[src/rtl/nibble_serial_addsub_ctrl_pkg.sv]
// nibble_serial_addsub_ctrl_pkg: shared state encoding and ALU op constants
package nibble_serial_addsub_ctrl_pkg;

    typedef enum logic [1:0] {
        ST_IDLE = 2'd0,
        ST_RUN  = 2'd1,
        ST_DONE = 2'd2
    } state_t;

    localparam logic OP_ADD = 1'b0;
    localparam logic OP_SUB = 1'b1;

endpackage

[src/rtl/nibble_serial_addsub_ctrl_adder_4bit.sv]
// adder_4bit: shared 4-bit add/sub slice, mode=1 inverts b for subtraction
module adder_4bit (
    input  logic [3:0] a,
    input  logic [3:0] b,
    input  logic       cin,
    input  logic       mode,
    output logic [3:0] s,
    output logic       cout
);

    logic [3:0] bm;

    assign bm        = mode ? ~b : b;
    assign {cout, s} = {1'b0, a} + {1'b0, bm} + {4'b0, cin};

endmodule

[src/rtl/nibble_serial_addsub_ctrl.sv]
// nibble_serial_addsub_ctrl: WIDTH-bit add/sub run one nibble per clock through a shared 4-bit slice
module nibble_serial_addsub_ctrl
    import nibble_serial_addsub_ctrl_pkg::*;
#(
    parameter int WIDTH = 16
) (
    input  logic             clk,
    input  logic             rst,
    input  logic             start,
    input  logic             op,
    input  logic [WIDTH-1:0] a,
    input  logic [WIDTH-1:0] b,
    output logic             busy,
    output logic             done,
    output logic [WIDTH-1:0] result,
    output logic             cout,
    output logic             overflow,
    output logic             zero
);

    localparam int NIBBLES = WIDTH / 4;
    localparam int IW      = $clog2(NIBBLES);

    state_t           state, state_n;
    logic [WIDTH-1:0] a_q, b_q, res_n;
    logic             op_q, carry, sc, accept, last, ov_n;
    logic [IW-1:0]    idx;
    logic [3:0]       s;

    adder_4bit u_slice (
        .a    (a_q[{idx, 2'b00} +: 4]),
        .b    (b_q[{idx, 2'b00} +: 4]),
        .cin  (carry),
        .mode (op_q),
        .s    (s),
        .cout (sc)
    );

    assign busy   = state == ST_RUN;
    assign done   = state == ST_DONE;
    assign accept = start && state != ST_RUN;
    assign last   = idx == IW'(NIBBLES - 1);

    always_comb begin
        state_n = state;
        case (state)
            ST_IDLE: state_n = accept ? ST_RUN : ST_IDLE;
            ST_RUN:  state_n = last ? ST_DONE : ST_RUN;
            ST_DONE: state_n = accept ? ST_RUN : ST_IDLE;
            default: state_n = ST_IDLE;
        endcase
    end

    // merged result with the current nibble, so final flags see the full word
    always_comb begin
        res_n = result;
        res_n[{idx, 2'b00} +: 4] = s;
        ov_n = (op_q == OP_SUB ? a_q[WIDTH-1] != b_q[WIDTH-1] : a_q[WIDTH-1] == b_q[WIDTH-1])
               && res_n[WIDTH-1] != a_q[WIDTH-1];
    end

    always_ff @(posedge clk) begin
        if (rst)
            state <= ST_IDLE;
        else
            state <= state_n;
    end

    always_ff @(posedge clk) begin
        if (rst) begin
            a_q      <= '0;
            b_q      <= '0;
            op_q     <= 1'b0;
            idx      <= '0;
            carry    <= 1'b0;
            result   <= '0;
            cout     <= 1'b0;
            overflow <= 1'b0;
            zero     <= 1'b0;
        end else if (accept) begin
            a_q      <= a;
            b_q      <= b;
            op_q     <= op;
            idx      <= '0;
            carry    <= op;
            result   <= '0;
            cout     <= 1'b0;
            overflow <= 1'b0;
            zero     <= 1'b0;
        end else if (state == ST_RUN) begin
            result <= res_n;
            carry  <= sc;
            idx    <= idx + 1'b1;
            if (last) begin
                cout     <= sc;
                overflow <= ov_n;
                zero     <= res_n == '0;
            end
        end
    end

endmodule
[config.mk]
export PLATFORM = asap7
export DESIGN_NAME = nibble_serial_addsub_ctrl
export DESIGN_NICKNAME = d
export VERILOG_FILES = /design/src/rtl/nibble_serial_addsub_ctrl_pkg.sv /design/src/rtl/nibble_serial_addsub_ctrl_adder_4bit.sv /design/src/rtl/nibble_serial_addsub_ctrl.sv
export SDC_FILE = /design/constraint.sdc
export NUM_CORES = 1
export LEC_CHECK = 0
export BUFFER_PORTS_ARGS = -buffer_cell BUFx2_ASAP7_75t_R
export CAP_MARGIN = 10
export CORE_MARGIN = 0.75
export CORE_UTILIZATION = 35
export CORNER = BC
export CTS_CLUSTER_DIAMETER = 8
export DETAILED_ROUTE_END_ITERATION = 8
export GPL_ROUTABILITY_DRIVEN = 0
export HOLD_SLACK_MARGIN = 10.0
export SETUP_SLACK_MARGIN = 2.0
export SYNTH_ARGS = -nofsm -noshare
export SYNTH_HDL_FRONTEND = slang
export SYNTH_SLANG_ARGS = --single-unit
[constraint.sdc]
# times in ps, capacitances in fF
create_clock -name clk -period 980 [get_ports clk]
set_input_delay 0 -clock clk [delete_from_list [all_inputs] [get_ports clk]]
set_output_delay 0 -clock clk [all_outputs]
set_load 5 [all_outputs]
==> results.rst, run 1 <==
.. list-table::
   :header-rows: 1

   * - Metric
     - Value
   * - Area added between synthesis and finish
     - 37.8%
   * - Max transition margin
     - 29.4%
   * - Final wirelength
     - 928 microns
   * - Total length of routed M4 wires
     - 58 microns
   * - Wl on M2
     - 381 microns
   * - Number of nets in the layout
     - 547
   * - Final count of negative-setup-slack endpoints
     - 0
   * - Routed length per instance
     - 1.57 microns
   * - Crit start category
     - flip-flop
   * - Starting density of the core
     - 35.6%
   * - First drt pass iteration count
     - 4
   * - Clock slew seen by the registers of the worst setup and hold paths
     - 14 ps
   * - Sum of net half-perimeters after detailed placement
     - 593 microns
   * - Unrepaired setup endpoints after global routing
     - no
   * - Total power
     - 0.000233 W
   * - CTS Root Buffer Type
     - BUFx4_ASAP7_75t_R
   * - Lkg Pwr
     - 35.8 nW
   * - Core Area
     - 118 sq um
   * - CTS H-tree depth
     - 3
   * - Max-Cap Viols
     - 0
   * - Num Clock Sinks
     - 57
   * - Pwr Density
     - 4030 nW/um^2
   * - Average cell area after synthesis
     - 0.127 sq um
   * - TritonCTS clock tree
     - built
   * - Setup skew after layout
     - 2.72 ps
   * - Post-Synthesis Cells
     - 329
   * - Worst voltage drop across the vdd grid
     - 2380 uV
   * - Via count of the routed design
     - 3541
   * - Distinct cell type count of the synthesized netlist
     - 35
   * - Post-Layout Cell Count
     - 590
   * - Sequential-to-total area share from yosys stat
     - 39.7%
   * - Number of ports placed on the die boundary
     - 57
   * - Ant. Diodes
     - 0
   * - Outcome
     - completed
   * - Clock latency at the later pin of the worst-skew pair
     - 45 ps
   * - Final min period
     - 495 ps
   * - Total cell area at the placement stage
     - 46.7 sq um
   * - Sort of element at the end of the critical path
     - flip-flop
   * - Setup WS pre-CTS
     - 492 ps
   * - Endpoint arrival time on the critical path
     - 533 ps
   * - Post-CTS Setup Repair Bufs
     - 0
   * - Post_cts resized
     - 0
   * - Share of post-route cells with drive strength above 1
     - 56.3%
   * - Flop and latch count out of synthesis
     - 57
   * - Final-report hold violation count
     - 0
   * - Clock buffer depth
     - 2
   * - Actual slew at the worst max-slew pin
     - 226 ps
   * - Clock buffer count from CTS
     - 9
   * - DRC violations left
     - 0
   * - Number of violations reported at the end of detailed-routing iteration 0
     - 90
   * - Port-buffer cells
     - 56
   * - Worst Setup Slack, final
     - 485 ps
   * - Total number of yosys warnings
     - 1
   * - M3 wirelength from detailed routing
     - 468 microns
   * - Final setup TNS
     - 0 ps
   * - Maximum operating frequency
     - 2020 MHz
   * - Maximum net fanout on the critical path
     - 38
   * - Row count
     - 40
   * - Maximum number of pins on one net before global-route repair
     - 54
   * - Cell total after placement
     - 444
   * - Remaining number of nets flagged by the antenna check after routing
     - 0
   * - Die boundary height
     - 12.4 microns
   * - Global-route congestion overflow total
     - 0
   * - Synthesized net count
     - 368
   * - Via count normalized by instance count
     - 6.00
   * - Cell area after layout
     - 57.8 sq um
   * - Final count of pins violating max slew
     - 0
   * - Die outline width
     - 12.4 microns
   * - Area used by multi-input combinational logic
     - 21.6 sq um
   * - Worst EP required
     - 1018 ps
   * - Gr usage total
     - 7.43%
   * - Die Area
     - 155 sq um
   * - Final Cycle Share
     - 50.5%
   * - Worst min path class
     - primary input to flip-flop
   * - Sequential cell area in the final layout
     - 16.6 sq um
   * - Post-synthesis instance area
     - 41.9 sq um
   * - Category of the most critical setup path
     - flip-flop to flip-flop
   * - Vias in the first global route
     - 3341
   * - Wire length of the first global-routing pass
     - 1470 microns
   * - # fillers
     - 632
-- registers in the layout, indices dropped and copies added (netlist names) --
| name | cells |
|---|---|
| overflow | 1 |
| carry | 1 |
| state | 2 |
| b_q | 16 |
| idx | 2 |
| op_q | 1 |
| zero | 1 |
| result | 16 |
| cout | 1 |
| a_q | 16 |
-- cells by family (layout without fill, tap and decap cells) --
family | count (synthesis) | count (layout) | synth area share, %
AOI/OAI and AO/OA | 120 | 120 | 30.6
buffers and inverters | 66 | 247 | 8.90
adders and majority gates | 5 | 5 | 2.09
DFF | 57 | 57 | 39.7
and+or+nand+nor | 74 | 74 | 16.0
xor gates and xnor gates | 7 | 7 | 2.75
-- path summary, 6_finish.rpt --
| check | cells past startpoint | slack [ps] | from | to |
|---|---|---|---|---|
| min | 5 | 11 | a[10] | a_q[10] |
| min reg2reg | 1 | 36 | overflow | overflow |
| max reg2reg | 13 | 485 | idx[0] | zero |
| max | 13 | 485 | idx[0] | zero |
-- final cells by class --
type                            instances  share of cell area (%)
Sequential cell                        57                    28.8
Inverter                               44                    3.43
Tap cell                               80                    4.04
Clock buffer                           13                    2.45
Timing Repair Buffer                  190                    24.0
Multi-Input combinational cell        206                    37.3
-- per-stage QoR --
step / hold slack (ps) / utilization (%)
after detailed placement: 11.6 / 39.6
after floorplan: -4.74 / -
final: 10.5 / 49.0
after CTS: -3.37 / 47.1
after global routing: 10.1 / 49.0
after global placement: 11.7 / 39.6
-- layer usage --
layer / vias to the layer above / share of wire (%) / track usage (%)
M3: 142 / 50 / 15.0
M6: 0 / 0 / 0
M7: - / 0 / 0
M2: 1883 / 41 / 16.5
M4: 37 / 6.3 / 2.74
M5: 0 / 2.3 / 2.02
M1: 1479 / - / -
-- report_power, final --
group / switching (W) / total (W) / internal (W)
registers: 0.00000546 / 0.000100 / 0.0000948
logic: 0.0000316 / 0.0000684 / 0.0000367
clock network: 0.0000305 / 0.0000642 / 0.0000337
total: 0.0000676 / 0.000233 / 0.000165
-- synthesized netlist by cell type (all sizes together) --
master	instances	area [sq um]
MAJ	2	0.262
FA	3	0.612
AO21	47	4.14
OAI22	3	0.437
NAND3	1	0.160
AOI21	1	0.117
OR2	1	0.0875
AND2	11	0.962
AO32	5	0.583
BUF	22	1.75
AND4	2	0.204
OA21	3	0.306
DFFHQN	57	16.6
AOI211	1	0.175
INV	44	1.98
OR3	1	0.0875
XNOR2	6	0.991
XOR2	1	0.160
AND3	3	0.277
OA211	55	6.42
OAI21	1	0.117
OA22	1	0.146
AO22	3	0.394
AND5	2	0.233
NAND2	40	3.56
NOR2	13	1.14
-- worst max-delay path, cell delays in order (launching register included) --
cell,delay (ps)
DFFHQNx1_ASAP7_75t_R,123
INVx1_ASAP7_75t_R,49
AO21x1_ASAP7_75t_R,25
OA21x2_ASAP7_75t_R,18
FAx1_ASAP7_75t_R,26
MAJx2_ASAP7_75t_R,26
MAJx2_ASAP7_75t_R,19
FAx1_ASAP7_75t_R,59
AO22x1_ASAP7_75t_R,22
AO32x1_ASAP7_75t_R,18
AND5x1_ASAP7_75t_R,30
AND4x1_ASAP7_75t_R,22
AND4x1_ASAP7_75t_R,22
AO21x2_ASAP7_75t_R,12
-- layout by cell type (no fill, tap or decap), types with 4 or more instances in the layout --
cell,netlist,layout
XNOR2x2_ASAP7_75t_R,4,4
NAND2x1_ASAP7_75t_R,39,39
AND2x2_ASAP7_75t_R,11,11
NOR2x1_ASAP7_75t_R,13,13
INVx1_ASAP7_75t_R,42,42
DFFHQNx1_ASAP7_75t_R,57,57
BUFx4_ASAP7_75t_R,0,9
OA211x2_ASAP7_75t_R,55,55
AO21x1_ASAP7_75t_R,45,45
AO32x1_ASAP7_75t_R,5,5
BUFx2_ASAP7_75t_R,18,191
-- repair_timing --
item                                    CTS  global route
endpoints found under the setup margin    0             0
hold buffers                            102            31
hold endpoints to repair                 40            34
(Power assumes the default switching activity.)
==> run 2: changes to the inputs <==
--- a/config.mk
+++ b/config.mk
@@ -5,6 +5,7 @@
 export SDC_FILE = /design/constraint.sdc
 export NUM_CORES = 1
 export LEC_CHECK = 0
+export ABC_AREA = 1
 export BUFFER_PORTS_ARGS = -buffer_cell BUFx2_ASAP7_75t_R
 export CAP_MARGIN = 10
 export CORE_MARGIN = 0.75
==> constraint.sdc (replaced) <==
# times in ps, capacitances in fF
create_clock -name clk -period 460 [get_ports clk]
set_input_delay 0 -clock clk [delete_from_list [all_inputs] [get_ports clk]]
set_output_delay 0 -clock clk [all_outputs]
set_load 5 [all_outputs]
==> run 2 against run 1 <==
- power grew 140%
- global-route usage grew 0.41 points
- clock skew grew 0.56 ps
- synthesized area grew 7.5%
- final cell count grew 9.2%
- largest power group unchanged
==> results.rst, run 2 <==
.. list-table::
   :header-rows: 1

   * - Metric
     - Value
   * - Outcome
     - completed
   * - Port-buffer cells
     - 56 (unchanged)
   * - Top post-synthesis cells by count
     - INVx1_ASAP7_75t_R (68), OA21x2_ASAP7_75t_R (65), DFFHQNx1_ASAP7_75t_R (57)
   * - Starting density of the core
     - 36.1% (+0.48 points)
   * - Total power
     - 0.000556 W (+140%)
   * - Distinct cell type count of the synthesized netlist
     - 31 (-11%)
   * - Maximum operating frequency
     - 2370 MHz (+17%)
   * - Flop and latch count out of synthesis
     - 57 (unchanged)
   * - Clock buffer count from CTS
     - 9 (unchanged)
   * - Gr usage total
     - 7.83% (+0.41 points)
   * - Number of violations reported at the end of detailed-routing iteration 0
     - 72 (-20%)
   * - Final wirelength
     - 1040 microns (+13%)
   * - Worst Setup Slack, final
     - 38.0 ps (-447 ps)
   * - Die boundary height
     - 12.8 microns (+3.2%)
   * - Final Cycle Share
     - 91.7% (+41 points)
   * - Global-route congestion overflow total
     - 0 (unchanged)
   * - Category of the most critical setup path
     - flip-flop to flip-flop
   * - Share of post-route cells with drive strength above 1
     - 55.5% (-0.76 points)
   * - Actual slew at the worst max-slew pin
     - 209 ps (-17.3 ps)
   * - Most used flip-flop cell after synthesis
     - DFFHQNx1_ASAP7_75t_R
   * - Cell type with the highest aggregate area in the netlist
     - DFFHQNx1_ASAP7_75t_R
   * - Setup WS pre-CTS
     - 33.0 ps (-459 ps)
   * - Die outline width
     - 12.8 microns (+3.2%)
   * - Launching point of the worst reg2reg path
     - idx[0]
   * - Top cell type's share of synthesized area
     - 36.9% (-2.8 points)
   * - Die Area
     - 165 sq um (+6.6%)
   * - Total number of yosys warnings
     - 1 (unchanged)
   * - Most common library cell in the layout ignoring fill and taps
     - BUFx2_ASAP7_75t_R
   * - Final setup TNS
     - 0 ps (unchanged)
   * - Post-Synthesis Cells
     - 362 (+10%)
   * - Lkg Pwr
     - 38.2 nW (+6.8%)
   * - Remaining number of nets flagged by the antenna check after routing
     - 0 (unchanged)
   * - Endpoint arrival time on the critical path
     - 467 ps (-66 ps)
   * - DRC violations left
     - 0 (unchanged)
   * - Pwr Density
     - 8880 nW/um^2 (+120%)
   * - Row count
     - 41 (+2.5%)
   * - Sum of net half-perimeters after detailed placement
     - 711 microns (+20%)
   * - Unrepaired setup endpoints after global routing
     - no
   * - Via count normalized by instance count
     - 5.87 (-2.1%)
   * - Clock latency at the later pin of the worst-skew pair
     - 46 ps (about the same)
   * - Most used cells in the layout excluding fill and tap cells
     - BUFx2_ASAP7_75t_R (195), INVx1_ASAP7_75t_R (68), OA21x2_ASAP7_75t_R (65)
   * - Final count of pins violating max slew
     - 0 (unchanged)
   * - Wire length of the first global-routing pass
     - 1640 microns (+12%)
   * - Maximum number of pins on one net before global-route repair
     - 40 (-26%)
   * - Area added between synthesis and finish
     - 38.9%
   * - Cell area after layout
     - 62.6 sq um (+8.3%)
   * - Sequential-to-total area share from yosys stat
     - 36.9% (-2.8 points)
   * - Clock buffer depth
     - 2 (unchanged)
   * - Final min period
     - 422 ps (-72.7 ps)
   * - Max transition margin
     - 34.8% (+5.4 points)
   * - Maximum net fanout on the critical path
     - 8 (-79%)
   * - Synthesized net count
     - 401 (+9.0%)
   * - Async S/R FF share, synth
     - 0% (unchanged)
   * - Most common cell in the synthesized netlist
     - INVx1_ASAP7_75t_R
   * - Average cell area after synthesis
     - 0.124 sq um (-2.3%)
   * - Ant. Diodes
     - 0 (unchanged)
   * - Post-CTS Setup Repair Bufs
     - 0 (unchanged)
   * - Number of buffers inserted for hold repair after clock tree synthesis
     - 103 (+0.98%)
   * - TritonCTS clock tree
     - built
   * - Via count of the routed design
     - 3783 (+6.8%)
   * - Post_cts resized
     - 0 (unchanged)
   * - Worst min path class
     - primary input to flip-flop
   * - Worst EP required
     - 505 ps (-513 ps)
   * - Largest regs
     - a_q: 16 flops, b_q: 16 flops, result: 16 flops
   * - First drt pass iteration count
     - 3 (-1)
   * - Core Area
     - 125 sq um (+6.1%)
   * - Worst setup path startpoint
     - idx[0]
   * - Max-Cap Viols
     - 0 (unchanged)
   * - Num Clock Sinks
     - 57 (unchanged)
   * - Post-synthesis instance area
     - 45.1 sq um (+7.5%)
   * - CTS H-tree depth
     - 3 (unchanged)
   * - Worst voltage drop across the vdd grid
     - 3300 uV (+38%)
   * - Sort of element at the end of the critical path
     - flip-flop
   * - Final count of negative-setup-slack endpoints
     - 0 (unchanged)
   * - Number of nets in the layout
     - 596 (+9.0%)
   * - Crit start category
     - flip-flop
   * - Number of ports placed on the die boundary
     - 57 (unchanged)
   * - Setup skew after layout
     - 3.28 ps (+0.559 ps)
   * - Main area contributors after synthesis
     - DFFHQNx1_ASAP7_75t_R (37%), OA21x2_ASAP7_75t_R (15%), INVx1_ASAP7_75t_R (6.6%)
   * - Vias in the first global route
     - 3691 (+10%)
   * - Final-report hold violation count
     - 0 (unchanged)
   * - Hold Path Origin
     - start
   * - Routed length per instance
     - 1.62 microns (+3.1%)
   * - Total cell area at the placement stage
     - 50.6 sq um (+8.4%)
   * - Clock slew seen by the registers of the worst setup and hold paths
     - 16 ps (about the same)
   * - CTS Root Buffer Type
     - BUFx4_ASAP7_75t_R
run 2: cell families after synthesis:
| group | synth area share (%) |
|---|---|
| AO/OA/AOI/OAI | 34.4 |
| XOR/XNOR | 1.42 |
| flip-flops | 36.9 |
| adder cells (fa/ha/maj) | 1.36 |
| AND/OR/NAND/NOR | 14.9 |
| buffers and inverters | 11.1 |
run 2: final timing paths:
| path | slack, ps | depth (start not counted) | end |
|---|---|---|---|
| hold reg to reg | 44 | 2 | result[13] |
| setup reg to reg | 38 | 19 | zero |
| hold / removal | 11 | 6 | carry |
| setup / recovery | 38 | 19 | zero |
run 2: final cells by class:
class                   instances  area [sq um]
inverters                      72          3.37
fillers                       658          62.4
flip-flops and latches         57          16.6
multi-input cells             216          23.4
well taps                      82          2.39
repair buffers                201          14.8
clock buffers                  16          2.00
run 2: metrics by stage:
step | hold slack [ps] | cells | utilization, %
after floorplan | 5.57 | 362 | -
after global placement | 17.0 | 491 | 40.5
after detailed placement | 17.1 | 491 | 40.5
after CTS | -7.91 | 610 | 48.1
after global routing | 11.2 | 644 | 50.1
final | 10.6 | 644 | 50.1
run 2: critical path, stage by stage, from the launching register on:
cell	delay (ps)
DFFHQNx1_ASAP7_75t_R	55
BUFx3_ASAP7_75t_R	31
NOR2x2_ASAP7_75t_R	10
AO22x1_ASAP7_75t_R	20
AO221x1_ASAP7_75t_R	23
XOR2x2_ASAP7_75t_R	22
FAx1_ASAP7_75t_R	35
INVx1_ASAP7_75t_R	10
AO21x1_ASAP7_75t_R	18
OAI21x1_ASAP7_75t_R	12
FAx1_ASAP7_75t_R	58
INVx1_ASAP7_75t_R	23
NOR2x1_ASAP7_75t_R	12
AO21x1_ASAP7_75t_R	22
NAND3x1_ASAP7_75t_R	15
NOR2x1_ASAP7_75t_R	12
NAND2x1_ASAP7_75t_R	13
AOI21x1_ASAP7_75t_R	8
NAND2x1_ASAP7_75t_R	10
OAI21x1_ASAP7_75t_R	7
run 2: power breakdown:
group / switching (W) / total (W) / internal, W
Sequential: 0.00000747 / 0.000211 / 0.000203
Clock: 0.0000710 / 0.000177 / 0.000106
Combinational: 0.0000848 / 0.000168 / 0.0000834
Total: 0.000163 / 0.000556 / 0.000393
run 2: per-layer routing:
metal	routed length (microns)	global-route usage [%]	part of all wire [%]
M5	35	2.77	3.4
M4	60	2.36	5.7
M3	532	16.2	51
M7	0	0	0
M6	0	0	0
M2	415	16.8	40
==> run 3: changes to the inputs <==
--- a/config.mk
+++ b/config.mk
@@ -5,7 +5,6 @@
 export SDC_FILE = /design/constraint.sdc
 export NUM_CORES = 1
 export LEC_CHECK = 0
-export ABC_AREA = 1
 export BUFFER_PORTS_ARGS = -buffer_cell BUFx2_ASAP7_75t_R
 export CAP_MARGIN = 10
 export CORE_MARGIN = 0.75
==> run 3 against run 2 <==
- routed wire length down 10%
- combinational power down 11%
- non-clock buffer count down 4
- fmax down 2.7%
- cell area down 6.0%
- sequential power about the same
- critical endpoint unchanged
- largest power group unchanged
- highest routed layer unchanged
==> results.rst, run 3 (same netlist as run 1, synthesis figures left out) <==
.. list-table::
   :header-rows: 1

   * - Metric
     - Value
   * - Outcome
     - completed
   * - Port-buffer cells
     - 56 (unchanged)
   * - Setup skew after layout
     - 3.18 ps (-0.105 ps)
   * - Lkg Pwr
     - 36.8 nW (-3.7%)
   * - Worst-case register-to-register setup slack
     - 26 ps (-12 ps)
   * - Share of post-route cells with drive strength above 1
     - 57.1% (+1.6 points)
   * - Final-report hold violation count
     - 0 (unchanged)
   * - Launching point of the worst reg2reg path
     - idx[0]
   * - Most used cells in the layout excluding fill and tap cells
     - BUFx2_ASAP7_75t_R (194), DFFHQNx1_ASAP7_75t_R (57), OA211x2_ASAP7_75t_R (55)
   * - Crit start category
     - flip-flop
   * - Die outline width
     - 12.4 microns (-3.1%)
   * - Die boundary height
     - 12.4 microns (-3.1%)
   * - Internal Power
     - 0.000367 W (-6.4%)
   * - Number of violations reported at the end of detailed-routing iteration 0
     - 81 (+13%)
   * - CP max stage cell
     - DFFHQNx1_ASAP7_75t_R
   * - Ant. Diodes
     - 0 (unchanged)
   * - Critical path capture point
     - zero
   * - CTS Root Buffer Type
     - BUFx4_ASAP7_75t_R
   * - Final count of pins violating max slew
     - 0 (unchanged)
   * - Starting density of the core
     - 35.6% (-0.48 points)
   * - Clock buffer depth
     - 2 (unchanged)
   * - Post-Layout Cell Count
     - 600 (-6.8%)
   * - DRC violations left
     - 0 (unchanged)
   * - Clock slew seen by the registers of the worst setup and hold paths
     - 17 ps (about the same)
   * - Max-Cap Viols
     - 0 (unchanged)
   * - Worst Reg2Reg Path Length in Cells
     - 14 (-5)
   * - Row count
     - 40 (-2.4%)
   * - Routed length per instance
     - 1.56 microns (-3.8%)
   * - Die Area
     - 155 sq um (-6.2%)
   * - Worst min path class
     - primary input to flip-flop
   * - Clock latency at the later pin of the worst-skew pair
     - 47 ps (about the same)
   * - Global route hottest layer
     - M2
   * - Worst Setup Slack, final
     - 26.0 ps (-11.9 ps)
   * - Via count of the routed design
     - 3629 (-4.1%)
   * - Category of the most critical setup path
     - flip-flop to flip-flop
   * - Core Area
     - 118 sq um (-5.7%)
   * - Largest regs
     - a_q: 16 flops, b_q: 16 flops, result: 16 flops
   * - CTS H-tree depth
     - 3 (unchanged)
   * - Combinational fraction of design power
     - 28.5% (-1.8 points)
   * - Worst voltage drop across the vdd grid
     - 2840 uV (-14%)
   * - Stage delay of the slowest cell on the critical path
     - 73 ps (+15 ps)
   * - First drt pass iteration count
     - 2 (-1)
   * - Cell breakdown of the critical path
     - BUFx6f, INVx1, AO21x1, OA21x2, FAx1, MAJx2, MAJx2, FAx1, AO22x1, AO32x1, AND5x1, AND4x1, AND4x1, AO21x2
   * - Via count normalized by instance count
     - 6.05 (+3.0%)
   * - Power dissipated by switching net loads
     - 0.000155 W (-4.8%)
   * - Area added between synthesis and finish
     - 40.3%
   * - Destination of the worst register-to-register timing path
     - zero
   * - Final min period
     - 434 ps (+11.9 ps)
   * - M2 Resource Use GR
     - 16.4% (-0.40 points)
   * - Sort of element at the end of the critical path
     - flip-flop
   * - Actual slew at the worst max-slew pin
     - 165 ps (-43.2 ps)
   * - Final wirelength
     - 936 microns (-10%)
   * - Remaining number of nets flagged by the antenna check after routing
     - 0 (unchanged)
   * - Fraction of power spent switching nets
     - 29.7% (+0.35 points)
   * - Pwr Density
     - 8890 nW/um^2 (about the same)
   * - Final setup TNS
     - 0 ps (unchanged)
   * - Maximum number of pins on one net before global-route repair
     - 39 (-2.5%)
   * - Wire length of the first global-routing pass
     - 1450 microns (-12%)
   * - Gr usage total
     - 7.33% (-0.50 points)
   * - Final count of negative-setup-slack endpoints
     - 0 (unchanged)
   * - Maximum net fanout on the critical path
     - 25 (+17)
   * - Area used by multi-input combinational logic
     - 21.6 sq um (-8.0%)
   * - Power share of the sequential group
     - 40.4% (+2.5 points)
   * - Total power
     - 0.000523 W (-5.9%)
   * - # fillers
     - 590 (-10%)
   * - Num Clock Sinks
     - 57 (unchanged)
   * - Number of ports placed on the die boundary
     - 57 (unchanged)
   * - M3 routing resource usage after global routing
     - 14.9% (-1.3 points)
   * - Setup WS pre-CTS
     - 29.3 ps (-3.71 ps)
   * - Number of nets in the layout
     - 554 (-7.0%)
   * - Unrepaired setup endpoints after global routing
     - no
   * - Vias in the first global route
     - 3341 (-9.5%)
   * - Most common library cell in the layout ignoring fill and taps
     - BUFx2_ASAP7_75t_R
   * - Cell total after placement
     - 447 (-9.0%)
   * - Endpoint arrival time on the critical path
     - 472 ps (+6 ps)
   * - Global-route congestion overflow total
     - 0 (unchanged)
   * - Max transition margin
     - 48.3% (+13 points)
   * - Worst setup path startpoint
     - idx[0]
   * - Worst EP required
     - 498 ps (-6 ps)
   * - Final standard cell utilization of the core
     - 49.9% (-0.17 points)
   * - Maximum operating frequency
     - 2300 MHz (-2.7%)
   * - Sum of net half-perimeters after detailed placement
     - 605 microns (-15%)
   * - Final Cycle Share
     - 94.3% (+2.6 points)
   * - Clock buffer count from CTS
     - 9 (unchanged)
   * - Post-CTS Setup Repair Bufs
     - 0 (unchanged)
   * - Clock group share of total power
     - 31.1% (-0.7 points)
   * - TritonCTS clock tree
     - built
   * - Global Route M4 Usage
     - 2.47% (+0.12 points)
   * - Sequential cell area in the final layout
     - 16.6 sq um (unchanged)
-- run 3: cell type report --
| class | count | area share, % |
|---|---|---|
| inverters | 44 | 3.37 |
| well taps | 80 | 3.97 |
| flip-flops and latches | 57 | 28.3 |
| clock inverters | 3 | 0.422 |
| repair buffers | 197 | 24.6 |
| clock buffers | 13 | 2.68 |
| multi-input cells | 206 | 36.7 |
-- run 3: worst max-delay path: cells and delay by family, from the launching register on --
family	cells	cell delay, ps
adders and majority gates	4	129
AOI/OAI and AO/OA	5	91
and+or+nand+nor	3	74
DFF	1	73
buffers and inverters	2	54
-- run 3: timing repair --
item                                   CTS  global route
hold buffers                           102            35
endpoints found under the hold margin   40            38
resized for setup                        0             0
-- run 3: through the flow --
| step | instance area, sq um | hold slack, ps |
|---|---|---|
| floorplan | 41.9 | -4.74 |
| detailed placement | 47.0 | 11.4 |
| CTS | 56.2 | -4.26 |
| global route | 58.8 | 10.8 |
| global placement | 47.0 | 11.5 |
| finish | 58.8 | 9.46 |
-- run 3: how the worst min path moves through the flow --
| stage | start | end | slack [ps] | cells past startpoint |
|---|---|---|---|---|
| 6_report | start | state[0] | 9 | 4 |
| 5_1_grt | op | op_q | 11 | 5 |
| 4_1_cts | rst | carry | -4 | 5 |
| 3_5_place_dp | rst | carry | 11 | 2 |
| 3_3_place_gp | rst | carry | 12 | 2 |
| 2_1_floorplan | rst | carry | -5 | 1 |
-- run 3: routing by layer --
layer  part of all wire, %  wire length, microns  up-vias
M1                       -                     -     1496
M2                      41                   381     1917
M3                      50                   464      176
M4                     7.1                    66       40
M5                     2.5                    23        0
M6                       0                     0        0
M7                       0                     0        -
-- run 3: power by group through the flow --
stage / Clock [W] / Sequential (W) / Combinational, W
after floorplan: 0 / 0.000214 / 0.000104
after global placement: 0 / 0.000217 / 0.000119
after detailed placement: 0 / 0.000217 / 0.000119
after CTS: 0.000163 / 0.000211 / 0.000141
after global routing: 0.000169 / 0.000212 / 0.000155
final: 0.000163 / 0.000211 / 0.000149
